**src/rtl/huffman_bit_aligner.sv**
```systemverilog
// Bit-level aligner for a Huffman decoder: keeps a left-aligned bit buffer, exposes
// the oldest MAX_CW bits to external width-w detectors and consumes the shortest match.
module huffman_bit_aligner #(
    parameter int IN_W   = 8,
    parameter int MAX_CW = 8,
    parameter int D_W    = 4,
    parameter int BUF_W  = 16,
    localparam int LEN_W = $clog2(MAX_CW + 1)
) (
    input  logic                  clk,
    input  logic                  rst,
    input  logic                  flush,
    input  logic [IN_W-1:0]       in_data,
    input  logic                  in_valid,
    output logic                  in_ready,
    output logic [MAX_CW-1:0]     win,
    input  logic [MAX_CW-1:0]     match_vec,
    input  logic [MAX_CW*D_W-1:0] match_data,
    output logic [D_W-1:0]        out_data,
    output logic [LEN_W-1:0]      out_len,
    output logic                  out_valid,
    input  logic                  out_ready,
    output logic                  err
);

    localparam int CNT_W = $clog2(BUF_W + 1);

    logic [BUF_W-1:0] bits;
    logic [BUF_W-1:0] bits_shifted;
    logic [BUF_W-1:0] bits_next;
    logic [BUF_W-1:0] in_ext;
    logic [CNT_W-1:0] cnt;
    logic [CNT_W-1:0] cnt_after;
    logic [CNT_W-1:0] cnt_next;
    logic             found;
    logic             fire;
    logic             take;
    logic             stuck;
    logic [LEN_W-1:0] sel_w;
    logic [D_W-1:0]   sel_data;

    assign win      = bits[BUF_W-1 -: MAX_CW];
    assign in_ready = (int'(cnt) <= BUF_W - IN_W) && !err;
    assign take     = in_valid && in_ready;

    // Scan from the widest code down so the shortest eligible width is the one kept.
    always_comb begin
        // NOTE: every always_comb output gets a default first so no path can infer a latch.
        found    = 1'b0;
        sel_w    = '0;
        sel_data = '0;
        for (int w = MAX_CW; w >= 1; w--) begin
            if (match_vec[w-1] && (w <= int'(cnt))) begin
                found    = 1'b1;
                sel_w    = LEN_W'(w);
                sel_data = match_data[(w-1)*D_W +: D_W];
            end
        end
    end

    assign fire  = found && !err && (!out_valid || out_ready);
    assign stuck = !found && (int'(cnt) >= MAX_CW);

    // New bits land right after the post-consume valid region.
    always_comb begin
        bits_shifted = fire ? (bits << sel_w) : bits;
        cnt_after    = fire ? (cnt - CNT_W'(sel_w)) : cnt;
        in_ext       = BUF_W'(in_data) << (BUF_W - IN_W);
        bits_next    = take ? (bits_shifted | (in_ext >> cnt_after)) : bits_shifted;
        cnt_next     = take ? (cnt_after + CNT_W'(IN_W)) : cnt_after;
    end

    // NOTE: non-blocking assignments so every register samples pre-edge values.
    always_ff @(posedge clk) begin
        if (rst || flush) begin
            // NOTE: the buffer itself is cleared, not just cnt, so bits below the valid region read as zero.
            bits      <= '0;
            cnt       <= '0;
            out_data  <= '0;
            out_len   <= '0;
            out_valid <= 1'b0;
            err       <= 1'b0;
        end else begin
            bits <= bits_next;
            cnt  <= cnt_next;
            if (fire) begin
                out_data  <= sel_data;
                out_len   <= sel_w;
                out_valid <= 1'b1;
            end else if (out_ready) begin
                out_valid <= 1'b0;
            end
            if (stuck) begin
                err <= 1'b1;
            end
        end
    end

endmodule

```
**config.mk**
```make
export PLATFORM = asap7
export DESIGN_NAME = huffman_bit_aligner
export DESIGN_NICKNAME = d
export VERILOG_FILES = /design/src/rtl/huffman_bit_aligner.sv
export SDC_FILE = /design/constraint.sdc
export NUM_CORES = 1
export LEC_CHECK = 0
export BUFFER_PORTS_ARGS = -buffer_cell BUFx2_ASAP7_75t_R
export CAP_MARGIN = 0
export CORE_UTILIZATION = 58
export CORNER = BC
export CTS_CLUSTER_SIZE = 24
export DETAILED_ROUTE_END_ITERATION = 16
export GPL_TIMING_DRIVEN = 1
export PLACE_DENSITY = 0.94
export SYNTH_ARGS = -nofsm -noshare
export SYNTH_HDL_FRONTEND = slang
export SYNTH_SLANG_ARGS = --single-unit
```
**constraint.sdc**
```tcl
# times in ps, capacitances in fF
create_clock -name clk -period 556 [get_ports clk]
set_clock_uncertainty 10 [all_clocks]
set_input_delay 111.2 -clock clk [delete_from_list [all_inputs] [get_ports clk]]
set_output_delay 111.2 -clock clk [all_outputs]
set_load 1 [all_outputs]
```
Word-level counts from Yosys, hierarchy flattened
Index checks and enable logic that the tools add are counted.
{"block": "totals", "ff_bits": 31, "in_bits": 53, "word_cells": 70}
{"block": "op_classes", "n_addsub": 2, "order_cmp": 10, "shift": 2, "n_mux": 30, "bitwise": 1, "reduce_logical": 19}
{"op": "$mux 4", "count": 16}
{"op": "$mux 16", "count": 2}
{"op": "$le 3x5->1 const A", "count": 4}
{"op": "$or 16x16->16", "count": 1}
{"op": "$shl 16x4->16", "count": 1}
{"op": "$shr 16x5->16", "count": 1}
{"op": "$logic_and 1x1->1", "count": 13}
{"op": "$le 2x5->1 const A", "count": 2}
{"op": "$mux 1", "count": 10}
{"op": "$mux 5", "count": 2}
{"op": "$add 5x4->5 const B", "count": 1}
{"op": "$ge 5x4->1 const B", "count": 1}
{"op": "$le 1x5->1 const A", "count": 1}
{"op": "$le 4x5->1 const A", "count": 1}
{"op": "$le 5x4->1 const B", "count": 1}
{"op": "$sub 5x4->5", "count": 1}
{"op": "$logic_not 1->1", "count": 3}
{"op": "$logic_or 1x1->1", "count": 2}
{"op": "$reduce_bool 2->1", "count": 1}

Longest topological paths before layout
Gate-level depths: netlist of run 1.
{"block": "logic_depth", "word_depth": 16, "ltp_mapped": 18}

Worst setup path after synthesis of run 1
No wires, ideal clock.
{"block": "synth_path", "path_kind": "input to register", "start": "in match_vec[5]", "end": "reg bits[6]", "setup_time_ps": 15.1, "arrival_ps": 431.3, "t_required_ps": 530.9, "slack_ps": 99.5, "stages": 17, "cell_sequence": "INVx1 -> NOR2x1 -> OA211x2 -> BUFx3 -> OAI21x1 -> INVx2 -> BUFx3 -> FAx1 -> AND3x1 -> INVx1 -> AO21x2 -> OAI21x1 -> BUFx2 -> AO221x1 -> AND3x1 -> OA21x2 -> OA31x2"}
{"block": "synth_between", "elab_cells_between_ends": 22, "cone_classes": "1 x add/sub; 2 x shift; 15 x mux; 1 x bitwise; 3 x reduce/logical"}
{"item": "start, declared", "line": "17", "rtl": "input logic [MAX_CW-1:0] match_vec,"}
{"item": "$logic_and 1x1->1 (*)", "line": "53", "rtl": "if (match_vec[w-1] && (w <= int'(cnt))) begin"}
{"item": "$mux 4 (*) (6 in series)", "line": "53"}
{"item": "via sel_w[1]", "line": "39", "rtl": "logic [LEN_W-1:0] sel_w;"}
{"item": "$sub 5x4->5", "line": "67", "rtl": "cnt_after = fire ? (cnt - CNT_W'(sel_w)) : cnt;"}
{"item": "$mux 5", "line": "67"}
{"item": "$shr 16x5->16", "line": "69", "rtl": "bits_next = take ? (bits_shifted | (in_ext >> cnt_after)) : bits_shifted;"}
{"item": "$or 16x16->16", "line": "69"}
{"item": "$mux 16 (*)", "line": "69"}
{"item": "end signal, assigned", "line": "84", "rtl": "bits <= bits_next;"}
{"item": "end, declared", "line": "28", "rtl": "logic [BUF_W-1:0] bits;"}
Mark *: on every way through the listed nets, which the timed path passes. The rest lies on a longest branch.
A chain may end at the register's enable or synchronous reset.

Worst setup path after layout of run 1
{"block": "layout_path", "start": "reg cnt[2]", "end": "reg bits[8]"}
{"block": "layout_between", "elab_chain_cells": 16, "elab_cells_between_ends": 44, "cone_classes": "1 x add/sub; 9 x order compare; 2 x shift; 19 x mux; 1 x bitwise; 12 x reduce/logical"}
{"item": "start, declared", "line": "32", "rtl": "logic [CNT_W-1:0] cnt;"}
{"item": "start signal, assigned", "line": "85", "rtl": "cnt <= cnt_next;"}
{"item": "parallel branches: the longest is 15 deep, another holds $le 4x5->1"}
{"item": "$mux 16 (*)", "line": "69"}
Mark *: on every way between the ends.

==> flow_summary.ini, run 1 <==
[final_layout]
fin_nets = 542
fin_area_um2 = 56.1
layout-drive-gt1-share = 0.458
syn2layout_area_growth_pct = 9.72
final_cells = 557
antenna_cells = 0

[yosys]
yosys_warnings = 1
synth-seq-cells = 31
syn_area_um2 = 51.2
syn-num-nets = 502
synthFlopType = DFFHQNx1
synth.distinct_cells = 43
postSynth.asyncResetShare = 0
netlist_instances = 448
synth-seq-area-share = 0.177
syn_area_per_cell_um2 = 0.114

[critical_path]
critPathMaxFanout = 16
cp.required_ps = 584
arrival_ps = 503
crit_type = register to register
crit_family = compound AO/OA/AOI/OAI gates
crit_chain = NAND3x1, NAND2x1, OA211x2, OAI21x1, INVx2, FAx1, AND3x1, INVx1, AO21x2, OAI21x1, AO221x1, OA211x2, OA211x2, OA21x2
cp_num_buf_inv = 2
r2r_end = bits[8]$_SDFF_PP0_
r2r_start = cnt[2]$_SDFF_PP0_
end_kind = register
cp_common_cell = OA211x2
reg2regPathDepth = 14
ff2ff_setup_slack_ps = 81
cp_slowest_cell = DFFHQNx1
slowest_delay_ps = 71
start_kind = register

[global_route]
grt_max_degree = 28
grt_pass1_wl_mm = 1.88
grt_overflow = 0
grt_pass1_vias = 4176
grt.total_usage = 0.111

[floorplanning]
core_region_area_um2 = 85.8
num_io_pins = 72
die-area_um2 = 130
num_rows = 34
die_w_um = 11.4
die_h_um = 11.4
initial_core_util = 0.597

[sta]
rsz0062_at_grt = no
period_needed_ps = 475
timing.final.crit_share = 0.854
drv_slew = 0
worst_slew_pin_slew_ps = 120
setup_viol = 0
holdWs_ps = 36.5
setup_total_negative_slack_ps = 0
maxSlewHeadroom = 0.625
hold_violations = 0
max_freq_ghz = 2.11

[clock_tree]
clock_latency_ps = 39
cts_buffers = 5
clock-root-buffer = BUFx2
cts.repair.resized = 0
clock_path_buffers = 2
ctsHtreeMaxLevel = 2
tritoncts = done
postCtsSetupBuffers = 0
cts_hold_buf = 0
clkTransAtPathRegs_ps = 23
cts_sinks = 31

[routing]
drcViolationCount = 0
vias = 4613
antenna_left = 0
vias_per_cell = 8.28
wirelength_mm = 1.21
routedWlPerCell_um = 2.17
dr.first_iter.drc_count = 124
drt_pre_antenna_iters = 4

[min_path]
hold_end = out_data[1]$_SDFFE_PP0P_
hold_class = register to register
hold_start = out_data[1]$_SDFFE_PP0P_
holdPathStages = 2

[place]
numPlacedInstances = 549
post_dp_cell_area_um2 = 55.0
gp_congestion = 0.596
dp_hpwl_um = 946
io_buffers = 71

[run_status]
outcome = finished clean

[flow_run]
cap_viol_max_count = 0
-- area by class of cell --
type                    instances  area (µm²)
clock buffers                   8        1.11
flip-flops and latches         31        9.04
well taps                      68        1.98
fillers                       446        29.6
multi-input cells             349        37.4
repair buffers                 73        5.35
inverters                      28        1.24
-- routing by layer --
| metal | vias up | GRT usage | wire length, µm |
|---|---|---|---|
| M1 | 1749 | - | - |
| M2 | 2402 | 0.248 | 384 |
| M3 | 406 | 0.237 | 611 |
| M4 | 56 | 0.0224 | 167 |
| M5 | 0 | 0.0295 | 44 |
| M6 | 0 | 0 | 0 |
| M7 | - | 0 | 0 |
-- placed cells by master, fill, tap and decap left out, types with 12 or more instances in the layout --
master / count
OR3x1: 36
BUFx2: 77
AND3x1: 37
OAI21x1: 12
OA211x2: 40
NAND2x1: 18
DFFHQNx1: 31
INVx1: 27
OA21x2: 37
NOR2x1: 14
AO21x1: 39
AND2x2: 27
-- metrics by stage --
stage / setup slack, ps / util
floorplan: 99.5 / -
global placement: 87.2 / 0.642
detailed placement: 78.1 / 0.642
CTS: 92.4 / 0.655
global route: 68.6 / 0.655
finish: 81.2 / 0.655
-- synthesized netlist by cell type, types with 2 or more instances --
master | instances | share of area
OA211x2 | 40 | 0.091
AO21x1 | 39 | 0.067
AND3x1 | 37 | 0.063
OA21x2 | 37 | 0.074
OR3x1 | 36 | 0.062
DFFHQNx1 | 31 | 0.18
BUFx2 | 28 | 0.040
AND2x2 | 27 | 0.046
INVx1 | 27 | 0.023
NAND2x1 | 18 | 0.031
NOR2x1 | 14 | 0.024
OAI21x1 | 12 | 0.027
AND4x1 | 9 | 0.018
OR2x2 | 9 | 0.015
OAI22x1 | 8 | 0.023
AO221x1 | 7 | 0.020
AOI21x1 | 7 | 0.016
BUFx6f | 6 | 0.017
OA22x2 | 6 | 0.017
BUFx3 | 5 | 0.0085
AO211x2 | 4 | 0.018
AO22x1 | 4 | 0.010
OA31x2 | 4 | 0.017
AOI211x1 | 3 | 0.010
NAND3x1 | 3 | 0.0094
OA222x2 | 3 | 0.010
OR4x1 | 3 | 0.0060
AND4x2 | 2 | 0.0046
AND5x1 | 2 | 0.0046
AO32x1 | 2 | 0.0046
XNOR2x2 | 2 | 0.0063
XOR2x2 | 2 | 0.0063
-- state kept, by name (all words and copies together) (netlist names) --
name and flops:
err 1, out_valid 1, bits 16, out_len 4, out_data 4, cnt 5
-- cells by family (layout without fill, tap and decap cells) --
| family | count (synthesis) | count (layout) | synth area share |
|---|---|---|---|
| XOR/XNOR | 4 | 4 | 0.0125 |
| flip-flops | 31 | 31 | 0.177 |
| buffers and inverters | 68 | 109 | 0.0920 |
| AND/OR/NAND/NOR | 164 | 164 | 0.296 |
| adder cells (fa/ha/maj) | 1 | 1 | 0.00399 |
| AO/OA/AOI/OAI | 180 | 180 | 0.419 |
-- worst reg2reg max path: stages (launching register included) --
cell and delay, ps:
DFFHQNx1 71, NAND3x1 53, NAND2x1 25, OA211x2 43
OAI21x1 16, INVx2 26, FAx1 51, AND3x1 19
INVx1 6, AO21x2 19, OAI21x1 35, AO221x1 34
OA211x2 28, OA211x2 23, OA21x2 17
-- worst max-delay path by stage --
stage	from	endpoint	slack (ps)	depth (start not counted)
4_1_cts	cnt[2]$_SDFF_PP0_	bits[8]$_SDFF_PP0_	92	14
6_report	cnt[2]$_SDFF_PP0_	bits[8]$_SDFF_PP0_	81	14
2_1_floorplan	match_vec[5]	bits[6]$_SDFF_PP0_	100	17
3_5_place_dp	match_vec[1]	bits[8]$_SDFF_PP0_	78	14
3_3_place_gp	match_vec[1]	bits[8]$_SDFF_PP0_	87	14
5_1_grt	cnt[2]$_SDFF_PP0_	bits[8]$_SDFF_PP0_	69	14
Power of run 1 is not shown: default switching activity piles up to over one toggle a cycle in this logic, so the estimate is an artifact.
==> run 2, diff against run 1 <==
Settings changed: ABC_AREA set to 1, CORE_UTILIZATION 58 to 59, PLACE_DENSITY 0.94 to 0.95.
==> flow_summary.ini, run 2 <==
[clock_tree]
clkTransAtPathRegs_ps = 22
cts_hold_buf = 0
clock_latency_ps = 39
clock-root-buffer = BUFx2
cts_buffers = 5
cts_sinks = 31
clock_path_buffers = 2
cts.repair.resized = 0
postCtsSetupBuffers = 0
ctsHtreeMaxLevel = 2
tritoncts = done

[critical_path]
start_kind = register
cp.required_ps = 572
arrival_ps = 469
crit_type = register to register
critPathMaxFanout = 12
end_kind = register

[yosys]
synth_area_leaders = DFFHQNx1 16%, AOI21x1 15%, OAI21x1 14%, NAND2x1 11%, NOR2x1 7.5%
netlist_instances = 522
yosysMostFrequentCell = AOI21x1
yosys_warnings = 1
synth.distinct_cells = 34
synth_top_area_cell = DFFHQNx1
postSynth.asyncResetShare = 0
synth-seq-area-share = 0.158
synth-seq-cells = 31
synthFlopType = DFFHQNx1
syn_area_um2 = 57.3
synth_common_cells = 76 x AOI21x1, 73 x NAND2x1, 69 x OAI21x1
synth_top_area_frac = 0.158
syn-num-nets = 576
syn_area_per_cell_um2 = 0.110

[global_route]
grt_overflow = 0
grt_pass1_vias = 4489
grt_pass1_wl_mm = 2.05
grt.total_usage = 0.111
grt_max_degree = 26

[routing]
drcViolationCount = 0
antenna_left = 0
dr.first_iter.drc_count = 96
vias = 4802
vias_per_cell = 7.46
routedWlPerCell_um = 1.95
wirelength_mm = 1.26
drt_pre_antenna_iters = 4

[run_status]
outcome = finished clean

[floorplanning]
initial_core_util = 0.600
num_io_pins = 72
core_region_area_um2 = 95.5
die-area_um2 = 141
die_w_um = 11.9
num_rows = 36
die_h_um = 11.9

[place]
numPlacedInstances = 636
dp_slack_ps = 98.7
io_buffers = 71
gp_congestion = 0.611
dp_hpwl_mm = 1.02

[final_layout]
fin_nets = 625
final_cell_mix = 76 x AOI21x1, 76 x BUFx2, 73 x NAND2x1
layout-drive-gt1-share = 0.252
antenna_cells = 0
largest_reg_flops = 16
regMostFlops = bits
reg_top3 = bits (16), cnt (5)
syn2layout_area_growth_pct = 9.74
final_cells = 644
post-route-util = 0.658

[sta]
rsz0062_at_grt = no
setup_total_negative_slack_ps = 0
maxSlewHeadroom = 0.392
period_needed_ps = 454
final.setup.worst_slack_ps = 102
drv_slew = 0
timing.final.crit_share = 0.816
hold_violations = 0
worst_slew_pin_slew_ps = 194
max_freq_ghz = 2.20
setup_viol = 0

[min_path]
hold_class = register to register

[flow_run]
cap_viol_max_count = 0
[run 2: critical path: stages (launching register included)]
cell and delay, ps:
DFFHQNx1 73, INVx2 30, NOR2x2 16, AOI21x1 31
NOR2x2 27, OAI21x1 10, NAND2x1 10, INVx1 15
FAx1 36, NAND2x1 17, OA21x2 36, INVx1 47
AOI21x1 21, NOR2x1 16, NOR2x1 14, OAI21x1 11
AOI21x1 11
[run 2: final timing paths]
kind	from	to	slack (ps)	cells past startpoint
worst min register to register	out_data[1]$_SDFFE_PP0P_	out_data[1]$_SDFFE_PP0P_	37	2
worst max register to register	cnt[2]$_SDFF_PP0_	bits[8]$_SDFF_PP0_	102	16
worst min-delay path	out_data[1]$_SDFFE_PP0P_	out_data[1]$_SDFFE_PP0P_	37	2
worst max-delay path	cnt[2]$_SDFF_PP0_	bits[8]$_SDFF_PP0_	102	16
[run 2: area by class of cell]
| class | count | area (µm²) |
|---|---|---|
| Sequential cell | 31 | 9.04 |
| Fill cell | 450 | 32.6 |
| Clock buffer | 7 | 0.714 |
| Timing Repair Buffer | 76 | 5.61 |
| Multi-Input combinational cell | 400 | 42.8 |
| Clock inverter | 1 | 0.0729 |
| Inverter | 57 | 2.58 |
| Tap cell | 72 | 2.10 |
[run 2: logic make-up (layout without fill, tap and decap cells)]
kind of cell | Yosys count | count (layout) | share of synthesized area
AOI/OAI and AO/OA | 222 | 222 | 0.441
xor gates and xnor gates | 4 | 4 | 0.0114
adders and majority gates | 1 | 1 | 0.00356
buffers and inverters | 91 | 141 | 0.0959
DFF | 31 | 31 | 0.158
and+or+nand+nor | 173 | 173 | 0.291
[run 2: metrics by stage]
stage,cell area (µm²),hold slack (ps)
6_report,62.9,37.0
5_1_grt,62.9,38.6
4_1_cts,62.9,37.0
3_5_place_dp,62.1,36.8
3_3_place_gp,62.1,35.8
2_1_floorplan,57.3,34.1
[run 2: metal layers]
| layer | GRT usage | routed length (µm) | up-vias |
|---|---|---|---|
| M7 | 0 | 0 | - |
| M4 | 0.0204 | 147 | 46 |
| M5 | 0.0280 | 40 | 0 |
| M2 | 0.253 | 425 | 2572 |
| M6 | 0 | 0 | 0 |
| M3 | 0.236 | 642 | 327 |
| M1 | - | - | 1857 |
Power of run 2 is left out for the same reason.
==> run 3, diff against run 2 <==
Settings changed: ABC_AREA 1 to 0, CORE_UTILIZATION 59 to 58, PLACE_DENSITY 0.95 to 0.94.
Clock period 556 ps to 430 ps, I/O delays scaled along.
==> flow_summary.ini, run 3 (synthesis gave the netlist of run 1 again) <==
[run_status]
outcome = finished clean

[critical_path]
crit_type = register to register
end_kind = register
critPathMaxFanout = 16
ff2ff_setup_slack_ps = 14
r2r_start = cnt[2]$_SDFF_PP0_
crit_start = cnt[2]$_SDFF_PP0_
arrival_ps = 446
r2r_end = bits[8]$_SDFF_PP0_
start_kind = register
cp.required_ps = 460
reg2regPathDepth = 14

[clock_tree]
clock_latency_ps = 39
cts.repair.resized = 0
cts_buffers = 5
clock_path_buffers = 2
cts_sinks = 31
cts_hold_buf = 0
clkTransAtPathRegs_ps = 26
ctsHtreeMaxLevel = 2
postCtsSetupBuffers = 0
tritoncts = done
clock-root-buffer = BUFx2

[floorplanning]
num_rows = 34
core_region_area_um2 = 85.8
die_h_um = 11.4
die_w_um = 11.4
die-area_um2 = 130
num_io_pins = 72
initial_core_util = 0.597

[sta]
maxSlewHeadroom = 0.638
setup_total_negative_slack_ps = 0
drv_slew = 0
timing.final.crit_share = 0.967
worst_slew_pin_slew_ps = 116
period_needed_ps = 416
setup_viol = 0
max_freq_ghz = 2.41
rsz0062_at_grt = no
hold_violations = 0

[min_path]
holdPathStages = 2
hold_class = register to register
hold_start = out_data[0]$_SDFFE_PP0P_
hold_end = out_data[0]$_SDFFE_PP0P_

[final_layout]
reg_top3 = bits (16), cnt (5)
final_common_cell = BUFx2
antenna_cells = 0
largest_reg_flops = 16
final_cell_mix = 76 x BUFx2, 40 x OA211x2, 39 x AO21x1
fin_nets = 554
syn2layout_area_growth_pct = 12.6
layout-drive-gt1-share = 0.471
regMostFlops = bits

[global_route]
grt.total_usage = 0.116
grt_pass1_wl_mm = 1.97
grt_pass1_vias = 4412
grt_max_degree = 28
grt_overflow = 0

[place]
io_buffers = 71
gp_congestion = 0.598
dp_hpwl_um = 978

[routing]
vias = 4722
routedWlPerCell_um = 2.22
dr.first_iter.drc_count = 83
wirelength_mm = 1.26
vias_per_cell = 8.30
drt_pre_antenna_iters = 4
drcViolationCount = 0
antenna_left = 0

[flow_run]
cap_viol_max_count = 0
==> run 3: changes by cell type in the layout (fill, tap and decap cells not counted), sizes merged, moves of 15 or more <==
| cell | previous run | this run |
|---|---|---|
| AND2 | 10 | 27 |
| AND3 | 12 | 38 |
| AOI21 | 76 | 7 |
| INV | 58 | 28 |
| NAND2 | 78 | 19 |
| NOR2 | 57 | 14 |
| OA21 | 22 | 37 |
| OA211 | 2 | 40 |
| OAI21 | 69 | 12 |
| OR3 | 4 | 36 |
==> run 3: how the worst max path moves through the flow <==
stage | end | cells after the start
2_1_floorplan | bits[6]$_SDFF_PP0_ | 17
3_3_place_gp | bits[8]$_SDFF_PP0_ | 15
3_5_place_dp | bits[8]$_SDFF_PP0_ | 15
4_1_cts | bits[8]$_SDFF_PP0_ | 14
5_1_grt | bits[8]$_SDFF_PP0_ | 14
6_report | bits[8]$_SDFF_PP0_ | 14
==> run 3: cell type report <==
type / instances / area, µm²
clock buffer: 8 / 1.47
multi-input combinational: 349 / 37.4
inverter: 28 / 1.24
sequential: 31 / 9.04
timing repair buffer: 85 / 6.46
tap: 68 / 1.98
fill: 431 / 28.2
==> run 3: per-stage QoR <==
step	hold slack [ps]	instances	cell area [µm²]	util	setup slack, ps
floorplan	37.1	448	51.2	-	3.22
global placement	35.4	561	56.1	0.655	19.4
detailed placement	36.2	561	56.1	0.655	8.39
CTS	36.8	569	57.6	0.672	19.9
global route	38.0	569	57.6	0.672	3.75
finish	37.1	569	57.6	0.672	14.3
==> run 3: metal layers <==
metal / wire [µm] / global-route usage / share of wire
M2: 379 / 0.253 / 0.30
M3: 644 / 0.254 / 0.51
M4: 188 / 0.0271 / 0.15
M5: 47 / 0.0252 / 0.037
M6: 0 / 0 / 0
M7: 0 / 0 / 0
==> run 3: worst max-delay path, stage by stage, from the launching register on <==
cell      delay [ps]
DFFHQNx1          64
NAND3x1           45
NAND2x1           13
OA211x2           37
OAI21x1           16
INVx2             11
FAx1              40
AND3x1            16
INVx1              6
AO21x2            19
OAI21x1           35
AO221x1           31
OA211x2           28
OA211x2           23
OA21x2            17
Power of run 3 is left out for the same reason.
